File: src/rtl/expr_eval.sv
// -----------------------------------------------------------------------------
// expr_eval
//
// Evaluates a streamed ASCII expression of the form digit (op digit)*.
// The operators are '+' and '*', and '*' binds tighter than '+'.
// The running value of the expression (sum + current term) is presented after
// every accepted digit.
//
// The value is kept as two registers:
//   sum  - the total of all completed additive terms
//   term - the multiplicative term currently being built
//
// Optional feature (macro EXPR_SUB_EN):
//   When defined, '-' becomes a third operator with '+' precedence.
//   Values are then treated as signed two's complement, and ovf uses
//   signed-overflow rules.
//   When undefined, '-' is an invalid character and pend_op is a single bit.
//
// Ports:
//   clk          rising-edge clock
//   clr_n        asynchronous active-low reset
//   in           ASCII character
//   in_valid     character strobe; in is consumed only when high
//   result       sum + current term (WIDTH bits, wraps)
//   result_valid high while the accepted prefix ends in a digit
//   err          sticky grammar-violation flag
//   ovf          sticky arithmetic-wrap flag
// -----------------------------------------------------------------------------
module expr_eval #(
    parameter int WIDTH = 32
) (
    input  logic             clk,
    input  logic             clr_n,
    input  logic [7:0]       in,
    input  logic             in_valid,
    output logic [WIDTH-1:0] result,
    output logic             result_valid,
    output logic             err,
    output logic             ovf
);

`ifdef EXPR_SUB_EN
    localparam int OPW = 2;
    localparam logic [OPW-1:0] OP_SUB = OPW'(2);
`else
    localparam int OPW = 1;
`endif
    localparam logic [OPW-1:0] OP_ADD = '0;
    localparam logic [OPW-1:0] OP_MUL = OPW'(1);

    typedef enum logic [3:0] {
        IDLE = 4'b0001,
        OPND = 4'b0010,
        OPR  = 4'b0100,
        ERR  = 4'b1000
    } state_t;

    state_t           state;
    logic [WIDTH-1:0] sum;
    logic [WIDTH-1:0] term;
    logic [OPW-1:0]   pend_op;

    logic               is_digit;
    logic [WIDTH-1:0]   digit;
    logic [2*WIDTH-1:0] mul_full;
    logic               mul_ovf;
    logic [WIDTH-1:0]   new_term;
    logic               new_term_ovf;
    logic [WIDTH-1:0]   sum_term;
    logic               sum_term_ovf;
    logic [WIDTH-1:0]   res_sum;
    logic               res_ovf;

    // Overflow test for a + b.
    // Unsigned mode uses the carry out of a WIDTH+1-bit add.
    // Signed mode checks for two like-signed operands giving an unlike-signed sum.
    function automatic logic add_ovf(input logic [WIDTH-1:0] a, input logic [WIDTH-1:0] b);
        logic [WIDTH:0] s;
        s = {1'b0, a} + {1'b0, b};
`ifdef EXPR_SUB_EN
        return (a[WIDTH-1] == b[WIDTH-1]) && (s[WIDTH-1] != a[WIDTH-1]);
`else
        return s[WIDTH];
`endif
    endfunction

    // '0'..'9' are 0x30..0x39, so the low nibble is the digit value.
    assign is_digit = (in >= 8'h30) && (in <= 8'h39);
    assign digit    = {{(WIDTH-4){1'b0}}, in[3:0]};

`ifdef EXPR_SUB_EN
    // The digit is never negative.
    // A sign-extended term times a zero-extended digit gives the exact signed
    // product in 2*WIDTH bits.
    assign mul_full = {{WIDTH{term[WIDTH-1]}}, term} * {{WIDTH{1'b0}}, digit};
    // The product fits only if the upper WIDTH+1 bits are all copies of the
    // sign bit.
    assign mul_ovf  = !((mul_full[2*WIDTH-1:WIDTH-1] == '0) ||
                        (mul_full[2*WIDTH-1:WIDTH-1] == '1));
`else
    assign mul_full = {{WIDTH{1'b0}}, term} * {{WIDTH{1'b0}}, digit};
    assign mul_ovf  = |mul_full[2*WIDTH-1:WIDTH];
`endif

    always_comb begin
        new_term     = digit;
        new_term_ovf = 1'b0;
        if (pend_op == OP_MUL) begin
            new_term     = mul_full[WIDTH-1:0];
            new_term_ovf = mul_ovf;
        end
`ifdef EXPR_SUB_EN
        else if (pend_op == OP_SUB) begin
            new_term = '0 - digit;
        end
`endif
    end

    assign sum_term     = sum + term;
    assign sum_term_ovf = add_ovf(sum, term);
    assign res_sum      = sum + new_term;
    assign res_ovf      = add_ovf(sum, new_term);

    always_ff @(posedge clk or negedge clr_n) begin
        if (!clr_n) begin
            state        <= IDLE;
            sum          <= '0;
            term         <= '0;
            pend_op      <= OP_ADD;
            result       <= '0;
            result_valid <= 1'b0;
            err          <= 1'b0;
            ovf          <= 1'b0;
        end else if (in_valid) begin
            case (state)
                IDLE: begin
                    // Anything before the first digit is skipped.
                    if (is_digit) begin
                        sum          <= '0;
                        term         <= digit;
                        result       <= digit;
                        result_valid <= 1'b1;
                        state        <= OPND;
                    end
                end
                OPND: begin
                    if (in == 8'h2B) begin          // '+' closes the current term
                        sum          <= sum_term;
                        ovf          <= ovf | sum_term_ovf;
                        pend_op      <= OP_ADD;
                        result_valid <= 1'b0;
                        state        <= OPR;
                    end else if (in == 8'h2A) begin // '*' keeps building the term
                        pend_op      <= OP_MUL;
                        result_valid <= 1'b0;
                        state        <= OPR;
                    end
`ifdef EXPR_SUB_EN
                    else if (in == 8'h2D) begin     // '-' closes the term; next digit negated
                        sum          <= sum_term;
                        ovf          <= ovf | sum_term_ovf;
                        pend_op      <= OP_SUB;
                        result_valid <= 1'b0;
                        state        <= OPR;
                    end
`endif
                    else begin
                        err          <= 1'b1;
                        result_valid <= 1'b0;
                        state        <= ERR;
                    end
                end
                OPR: begin
                    if (is_digit) begin
                        term         <= new_term;
                        result       <= res_sum;
                        result_valid <= 1'b1;
                        ovf          <= ovf | new_term_ovf | res_ovf;
                        state        <= OPND;
                    end else begin
                        err          <= 1'b1;
                        result_valid <= 1'b0;
                        state        <= ERR;
                    end
                end
                ERR: begin
                    // Absorb everything until reset.
                end
                default: begin
                    err          <= 1'b1;
                    result_valid <= 1'b0;
                    state        <= ERR;
                end
            endcase
        end
    end

endmodule

File: config.mk
export PLATFORM = ihp-sg13g2
export DESIGN_NAME = expr_eval
export DESIGN_NICKNAME = d
export VERILOG_FILES = /design/src/rtl/expr_eval.sv
export SDC_FILE = /design/constraint.sdc
export NUM_CORES = 1
export LEC_CHECK = 0
export ABC_AREA = 1
export BUFFER_PORTS_ARGS = -buffer_cell sg13g2_buf_2
export CAP_MARGIN = 5
export CORE_AREA = 35 35 227 230
export CTS_CLUSTER_DIAMETER = 50
export CTS_CLUSTER_SIZE = 5
export DETAILED_ROUTE_END_ITERATION = 6
export DIE_AREA = 0 0 262 265
export GPL_ROUTABILITY_DRIVEN = 0
export HOLD_SLACK_MARGIN = 0.02
export PLACE_DENSITY = 0.72
export SETUP_SLACK_MARGIN = 0.05
export SLEW_MARGIN = 40
export SYNTH_ARGS = -nofsm -noshare
export SYNTH_HDL_FRONTEND = slang
export SYNTH_SLANG_ARGS = --single-unit
export TNS_END_PERCENT = 20
File: constraint.sdc
create_clock -name clk -period 6.2 [get_ports clk]
set_clock_uncertainty 0.15 [all_clocks]
set_input_delay 0 -clock clk [delete_from_list [all_inputs] [get_ports clk]]
set_output_delay 0 -clock clk [all_outputs]
set_load 0.05 [all_outputs]
==> impl_metrics.ini, run 1 <==
[global_route]
antenna_found_initial = 0
metal4_usage_pct = 0
grt_overflow = 0
busiest_layer = Metal2
grt_usage_pct = 7.42
use_metal3_pct = 12.0
grt_pass1_vias = 10400
grt_max_degree = 17
grt_use_metal2_pct = 18.4
grt_pass1_wl_um = 63000

[cts]
clk_root_buffer_cell = buf_8
cts_setup_buffers = 0
cts_num_sinks = 103
cts_buffers = 17
htree_levels = 4
cts.reportedPaths.clkPinSlew_ps = 30
cts_tree = done
cts_buffer_depth = 2
clock_latency_ps = 320

[floorplan]
start_util_pct = 55.3
die_x_um = 262
dieArea_um2 = 69400
n_tap_cell = 0
rows = 50
top_level_ports = 46
core_area_um2 = 36200
die_y_um = 265

[layout]
stdcell_area_um2 = 20600
layout.nets = 1827
fillerInstances = 2161
fin_cells = 1823
multi_input_area_um2 = 12500
ff_latch_area_um2 = 5050
layout.cells.most_common = nand2_1
antenna_cells = 0
utilization_pct = 56.8
drive_above_1_share_pct = 10.1
final_cell_mix = nand2_1 (399), inv_1 (210), nor2_1 (204), nand3_1 (112), o21ai_1 (109)
syn2layout_area_growth_pct = 2.78

[pwr]
sw_frac_of_total_pct = 42.1
powerDensity_nw_per_um2 = 190
power_frac_seq_pct = 31.2
clockPowerShare_pct = 15.5
vdd_drop_max_mv = 5.84
p_sw_mw = 1.65
leakage_nw = 1060
p_total_mw = 3.91
power_frac_comb_pct = 53.4
p_int_mw = 2.26

[setup_path]
cp-start-kind = register
crit_fanout = 7
r2r_slack_ps = 1970
r2r-start = term[2]
worst-endpoint-arrival_ps = 4280
required_ps = 6250
crit_start = term[2]
path_class = register to register
slowest_delay_ps = 290
end_kind = register
cp_slowest_cell = dfrbpq_1
cp_common_cell = nand2_2

[logic_synthesis]
ys_types = 33
postSynthRegisterBits = 103
synth-seq-area-share_pct = 25.2
synth_cells = 1768
synth_fp_nets = 1779
netlist_area_um2 = 20000
yosysWarnings = 1
syn_avg_cell_area_um2 = 11.3

[route]
routedWlPerCell_um = 21.3
post-route-drc-count = 0
detail_route.iter0.violations = 500
wl_um = 38900
num_vias = 10700
via_per_inst = 5.86
drt_first_pass_iters = 5
ant_nets = 0

[placed_design]
place_area_um2 = 19600
dp_hpwl_um = 31700
dp_cells = 1787
dpl_worst_slack_ps = 2000
portBuffers = 45

[timing]
holdWs_ps = 65.6
rsz0062_at_grt = false
fin_crit_sh_pct = 68.2
maxSlewViolCount = 0
fin_crit_ps = 4230
setup_viol = 0
max_freq_ghz = 0.236
fin_tns_setup_ps = 0
maxSlewHeadroom_pct = 81.2
finalHoldViolCount = 0
tightest_slew_ps = 470
setup_slack_ps = 1970
drv_fanout = 1

[run_status]
status = complete, but fails checks
violations = fanout limit

[min_path]
min_from = in[3]
holdCritPathClass = input pin to register

[flow_run]
maxCapViolations = 0
registers in the layout, indices dropped and copies added (netlist names):
register,count
sum,32
err,1
pend_op,1
ovf,1
result,32
state,4
term,32
area by class of cell:
cell class | instances | area share [%]
multi-input cells | 1364 | 60.9
flip-flops and latches | 103 | 24.5
inverters | 212 | 5.71
repair buffers | 118 | 5.00
clock buffers | 17 | 3.64
clock inverters | 9 | 0.238
worst paths after layout:
kind / to / depth (start not counted)
max: ovf / 42
max in group asynchronous: result[0] / 5
min: result[3] / 4
min reg2reg: err / 1
min in group asynchronous: result[5] / 2
max reg2reg: ovf / 42
cell usage after synthesis, drive strengths merged:
cell	count	area, um2
nor3	11	107
and3	1	12.7
nand3b	34	432
nand3	112	1020
inv	212	1170
nand2	482	3800
dfrbpq	103	5050
nor2b	43	394
or2	3	27.2
xnor2	71	1030
nand2b	69	686
nor4	6	65.3
o21ai	109	989
nor2	212	1570
a22oi	24	260
mux2	1	18.1
buf	89	1270
nand4	5	54.4
a21o	9	114
xor2	64	929
and2	6	54.4
a21oi	102	963
power groups by stage:
stage / sequential (mW) / clock [mW] / combinational [mW]
2_1_floorplan: 1.27 / 0 / 1.69
4_1_cts: 1.22 / 0.615 / 2.07
3_5_place_dp: 1.23 / 0 / 2.05
6_report: 1.22 / 0.604 / 2.09
5_1_grt: 1.24 / 0.641 / 2.33
3_3_place_gp: 1.22 / 0 / 2.01
worst max-delay path: cells and delay by family (launching register included):
family | cells | cell delay, ps
AND/OR/NAND/NOR | 38 | 3090
XOR/XNOR | 4 | 600
flip-flops | 1 | 290
per-layer routing:
layer	vias up	routed length, um
Metal1	5707	-
Metal2	4749	20300
Metal3	218	17200
Metal4	0	1430
Metal5	-	0
repair_timing:
item / CTS / global route
hold buffers: 10 / 0
gates resized for setup: 0 / 0
hold endpoints to repair: 25 / 0
logic make-up (layout without fill, tap and decap cells):
logic type             Yosys count  after routing  synth area share [%]
AND/OR/NAND/NOR                984            984                  41.1
multiplexers                     1              1                0.0907
AO/OA/AOI/OAI                  244            244                  11.6
flip-flops                     103            103                  25.2
XOR/XNOR                       135            135                  9.79
buffers and inverters          301            356                  12.2
No activity file was read; power rests on OpenSTA's default activity.
==> run 2: changes to the inputs <==
ABC_AREA = 0   (was 1)
CORE_AREA = 35 35 249 252   (was 35 35 227 230)
DIE_AREA = 0 0 284 287   (was 0 0 262 265)
PLACE_DENSITY = 0.74   (was 0.72)
clock period = 3.8 ns   (was 6.2 ns; I/O delays follow)
==> run 2 against run 1 <==
  * The flow finishes with violations (fanout limit, setup timing)
  * Critical path depth down 15
  * Global-route usage up 1.6 points
  * First-iteration DRC count up 120%
  * Sequential power up 30%
  * Clock power up 65%
  * Synthesized cell count up 18%
  * Critical path type unchanged
==> impl_metrics.ini, run 2 <==
[setup_path]
required_ps = 3820
cp_slowest_cell = and4_2
crit_start = term[6]
cp-start-kind = register
r2r-start = term[6]
crit_fanout = 6
r2r_slack_ps = -90
path_class = register to register
slowest_delay_ps = 250
end_kind = register
cp_common_cell = o21ai_1
worst-endpoint-arrival_ps = 3910

[logic_synthesis]
synth_fp_nets = 2093
synth_common_cells = nand2_1 (296), o21ai_1 (218), xnor2_1 (194)
netlist_area_um2 = 24700
synthMuxAreaShare_pct = 1.10
synth-seq-area-share_pct = 20.4
ys_top_cells_by_area = dfrbpq_1 (20%), xnor2_1 (11%), nand2_1 (8.7%), o21ai_1 (8.0%), buf_1 (4.8%)
postSynthRegisterBits = 103
post-synth-top-count-cell = nand2_1
ys_types = 37
synth_cells = 2082
netlist.top_cell.by_area = dfrbpq_1
synth_simple_gate_area_share_pct = 31.7
synth_top_cell_area_share_pct = 20.4
synth_xor_area_share_pct = 14.6
yosysWarnings = 1
synthFlopType = dfrbpq_1
syn_avg_cell_area_um2 = 11.9
synth_comb_area_leader = simple AND/OR/NAND/NOR gates
synth_compound_area_share_pct = 20.3

[floorplan]
rows = 56
start_util_pct = 54.7
die_x_um = 284
dieArea_um2 = 81500
top_level_ports = 46
core_area_um2 = 45200
n_tap_cell = 0
die_y_um = 287

[cts]
cts_tree = done
cts_buffers = 17
clk_root_buffer_cell = buf_8
htree_levels = 4
cts.reportedPaths.clkPinSlew_ps = 30
clock_latency_ps = 310
cts_num_sinks = 103
cts_buffer_depth = 2

[timing]
setup_viol = 5
finalHoldViolCount = 0
max_freq_ghz = 0.257
maxSlewViolCount = 0
maxSlewHeadroom_pct = 75.4
setup_slack_ps = -89.0
holdWs_ps = 67.8
drv_fanout = 1
fin_crit_ps = 3890
fin_crit_sh_pct = 102
tightest_slew_ps = 617
rsz0062_at_grt = true

[placed_design]
portBuffers = 45
place_area_um2 = 26400
dp_hpwl_um = 45700

[global_route]
antenna_found_initial = 0
grt_max_degree = 17
grt_pass1_wl_um = 91000
grt_usage_pct = 8.98
grt_pass1_vias = 14800
grt_overflow = 0

[route]
num_vias = 15700
wl_um = 57600
routedWlPerCell_um = 23.5
wl_metal3_um = 23600
post-route-drc-count = 0
wl_metal4_um = 4810
drt_first_pass_iters = 5
metal2_length_um = 29100
via_per_inst = 6.38
ant_nets = 0
detail_route.iter0.violations = 1098

[layout]
antenna_cells = 0
final_cell_mix = buf_1 (481), nand2_1 (296), o21ai_1 (218), xnor2_1 (194), nor2_1 (126)
stdcell_area_um2 = 27900
syn2layout_area_growth_pct = 12.8
fillerInstances = 2487
layout.nets = 2456
layout.cells.most_common = buf_1
top_regs = result x32, sum x32, term x32
drive_above_1_share_pct = 7.34

[pwr]
vdd_drop_max_mv = 6.10
p_total_mw = 3.01
powerDensity_nw_per_um2 = 108
leakage_nw = 1220

[min_path]
min_from = in_valid
holdCritPathClass = input pin to register

[flow_run]
maxCapViolations = 0

[run_status]
violations = fanout limit, setup timing
status = complete, but fails checks
-- run 2: changes by cell type after synthesis, sizes merged, moves of 39 or more --
cell | before | now
inv | 212 | 77
xnor2 | 71 | 194
a21o | 9 | 60
nand2 | 482 | 299
and2 | 6 | 54
nand4 | 5 | 44
o21ai | 109 | 218
nor2 | 212 | 130
buf | 89 | 253
nor3 | 11 | 57
-- run 2: area by class of cell --
type                    count  area, um2  area share, %
clock buffers              17        749           2.68
clock inverters             9       49.0          0.175
inverters                  77        421           1.51
multi-input cells        1649      16800           60.3
flip-flops and latches    103       5060           18.1
repair buffers            597       4790           17.2
-- run 2: metal layers --
layer   up-vias  global-route usage (%)  part of all wire [%]
Metal1     7808                       -                     -
Metal2     7063                    22.9                    51
Metal3      772                    13.4                    41
Metal4       10                   0.724                   8.4
Metal5        -                       0                 0.085
-- run 2: logic make-up after synthesis --
group,after synthesis
flops,103
xor+xnor,249
buf+inv,330
compound gates,494
simple gates,891
mux,15
-- run 2: worst paths after layout --
check	endpoint	depth (start not counted)
max in group asynchronous	result[27]	5
setup / recovery	result[30]	27
hold / removal	state[1]	3
setup reg to reg	result[30]	27
hold reg to reg	err	1
min in group asynchronous	result[3]	2
-- run 2: worst max-delay path, delay by kind of cell, from the launching register on --
kind	cells	cell delay [ps]
xor gates and xnor gates	1	200
buffers and inverters	5	500
DFF	1	220
AOI/OAI and AO/OA	13	1550
and+or+nand+nor	8	1100
-- run 2: what timing repair did --
action                                  in CTS  in global routing
endpoints found under the setup margin      11                 22
pin swaps                                   62                 34
resized for setup                           42                 17
endpoints found under the hold margin       16                  0
setup buffers                               38                 16
hold buffers                                 4                  0
-- run 2: power breakdown --
| group | switching (mW) | internal [mW] |
|---|---|---|
| registers | 0.0440 | 1.55 |
| logic | 0.271 | 0.151 |
| clock network | 0.360 | 0.638 |
| total | 0.675 | 2.33 |
-- run 2: stage by stage --
stage	setup WS [ps]	utilization (%)	TNS (ps)	instances
2_1_floorplan	191	-	0	2082
3_3_place_gp	-154	58.4	-717	2368
3_5_place_dp	-246	58.4	-1230	2368
4_1_cts	-12.1	61.4	-19.9	2436
5_1_grt	-413	61.8	-3940	2452
6_report	-89.0	61.8	-324	2452
==> run 3: changes to the inputs <==
SETUP_SLACK_MARGIN = 0.5   (was 0.05)
==> run 3 against run 2 <==
  * The flow still finishes with violations (fanout limit, setup timing)
  * Final cell count decreased by 6.7%
  * Worst setup slack worse by 150 ps
  * Critical path depth stayed put
  * First-iteration DRC count fell by 16%
  * Hold slack worse by 8.9 ps
  * Flip-flop and latch count unchanged
  * Via count is 5.0% lower
  * Critical path type unchanged
==> impl_metrics.ini, run 3 (synthesis results as in run 2) <==
[route]
wl_um = 54500
via_per_inst = 6.50
post-route-drc-count = 0
drt_first_pass_iters = 5
routedWlPerCell_um = 23.8
num_vias = 14900
detail_route.iter0.violations = 919
ant_nets = 0

[layout]
final_cell_mix = buf_1 (314), nand2_1 (287), o21ai_1 (218), xnor2_1 (194), nor2_1 (122)
syn2layout_area_growth_pct = 8.64
fin_cells = 2287
layout.cells.most_common = buf_1
antenna_cells = 0
layout.nets = 2291
drive_above_1_share_pct = 9.05
top_regs = result x32, sum x32, term x32

[global_route]
grt_usage_pct = 8.49
grt_pass1_vias = 14000
grt_overflow = 0
antenna_found_initial = 0
grt_pass1_wl_um = 86000
grt_max_degree = 17

[timing]
tightest_slew_ps = 455
setup_slack_ps = -243
maxSlewHeadroom_pct = 81.9
max_freq_ghz = 0.247
drv_fanout = 1
fin_crit_sh_pct = 106
maxSlewViolCount = 0
setup_viol = 10
finalHoldViolCount = 0
rsz0062_at_grt = true
fin_crit_ps = 4040

[cts]
cts_buffer_depth = 2
htree_levels = 4
clk_root_buffer_cell = buf_8
clock_latency_ps = 310
cts_num_sinks = 103
cts.reportedPaths.clkPinSlew_ps = 30
cts_tree = done
cts_buffers = 17

[floorplan]
core_area_um2 = 45200
rows = 56
n_tap_cell = 0
die_y_um = 287
die_x_um = 284
top_level_ports = 46
dieArea_um2 = 81500
start_util_pct = 54.7

[setup_path]
required_ps = 3830
r2r_cells = 27
r2r-end = result[31]
endpoint = result[31]
r2r-start = term[9]
end_kind = register
path_class = register to register
worst-endpoint-arrival_ps = 4070
crit_start = term[9]
r2r_slack_ps = -240
cp-start-kind = register
crit_fanout = 5

[run_status]
violations = fanout limit, setup timing
status = complete, but fails checks

[placed_design]
dpl_worst_slack_ps = -165
dp_hpwl_um = 42300
portBuffers = 45
dp_cells = 2172

[pwr]
powerDensity_nw_per_um2 = 112
leakage_nw = 1280
vdd_drop_max_mv = 3.73

[min_path]
worst_hold_path.num_cells = 7
holdCritPathClass = input pin to register

[flow_run]
maxCapViolations = 0
[run 3: routing by layer]
layer	up-vias	GRT usage, %	wire length (um)
Metal5	-	0	70
Metal4	12	0.226	3490
Metal3	601	12.7	22600
Metal2	6770	22.0	28400
Metal1	7480	-	-
[run 3: worst max-delay path, cell delays in order (launching register included)]
cell      delay, ps
dfrbpq_2        210
a22oi_1          80
o21ai_1         170
xor2_1          150
xnor2_1         120
buf_2           120
buf_1            90
and2_2          120
a221oi_1        100
or4_1           220
a221oi_1        170
buf_2           150
nor3_2           50
o21ai_1         140
o21ai_1         190
buf_1           120
a21oi_2         130
nor4_2           80
o21ai_1         110
nand3_1         130
buf_4           120
mux2_1          160
a221oi_1         50
a221oi_1        190
nand3_1         160
a221oi_1        230
or3_1           150
nand3_1          60
[run 3: final cells by class]
type	count	area [um2]
Inverter	77	421
Sequential cell	103	5060
Multi-Input combinational cell	1649	17000
Fill cell	2545	18300
Clock buffer	17	749
Timing Repair Buffer	432	3620
Clock inverter	9	49.0
[run 3: stage by stage]
stage / utilization [%] / TNS, ps / power, mW / hold WS, ps / instance area (um2)
floorplan: - / 0 / 1.90 / -53.0 / 24800
global placement: 55.3 / -82.6 / 1.99 / 101 / 25000
detailed placement: 55.3 / -650 / 2.00 / 101 / 25000
CTS: 58.8 / -54.4 / 3.01 / 38.5 / 26600
global route: 59.5 / -5100 / 3.10 / 55.9 / 26900
finish: 59.5 / -1600 / 3.00 / 58.9 / 26900
[run 3: how the worst min path moves through the flow]
stage	slack (ps)	from	endpoint
after floorplan	-50	clr_n	err
after global placement	100	clr_n	result[5]
after detailed placement	100	clr_n	result[6]
after CTS	40	in[0]	term[0]
after global routing	60	in[0]	term[0]
final	60	in[7]	sum[0]
[run 3: timing repair]
| action | CTS | global route |
|---|---|---|
| setup buffers | 57 | 26 |
| endpoints found under the setup margin | 25 | 31 |
| hold buffers | 6 | 0 |
| endpoints found under the hold margin | 25 | 0 |
| gates resized for setup | 58 | 30 |
| pin swaps | 116 | 79 |
[run 3: power by group]
part	total, mW	switching (mW)	internal [mW]
Sequential	1.59	0.0481	1.55
Clock	0.985	0.346	0.638
Combinational	0.423	0.272	0.151
Total	3.00	0.666	2.34
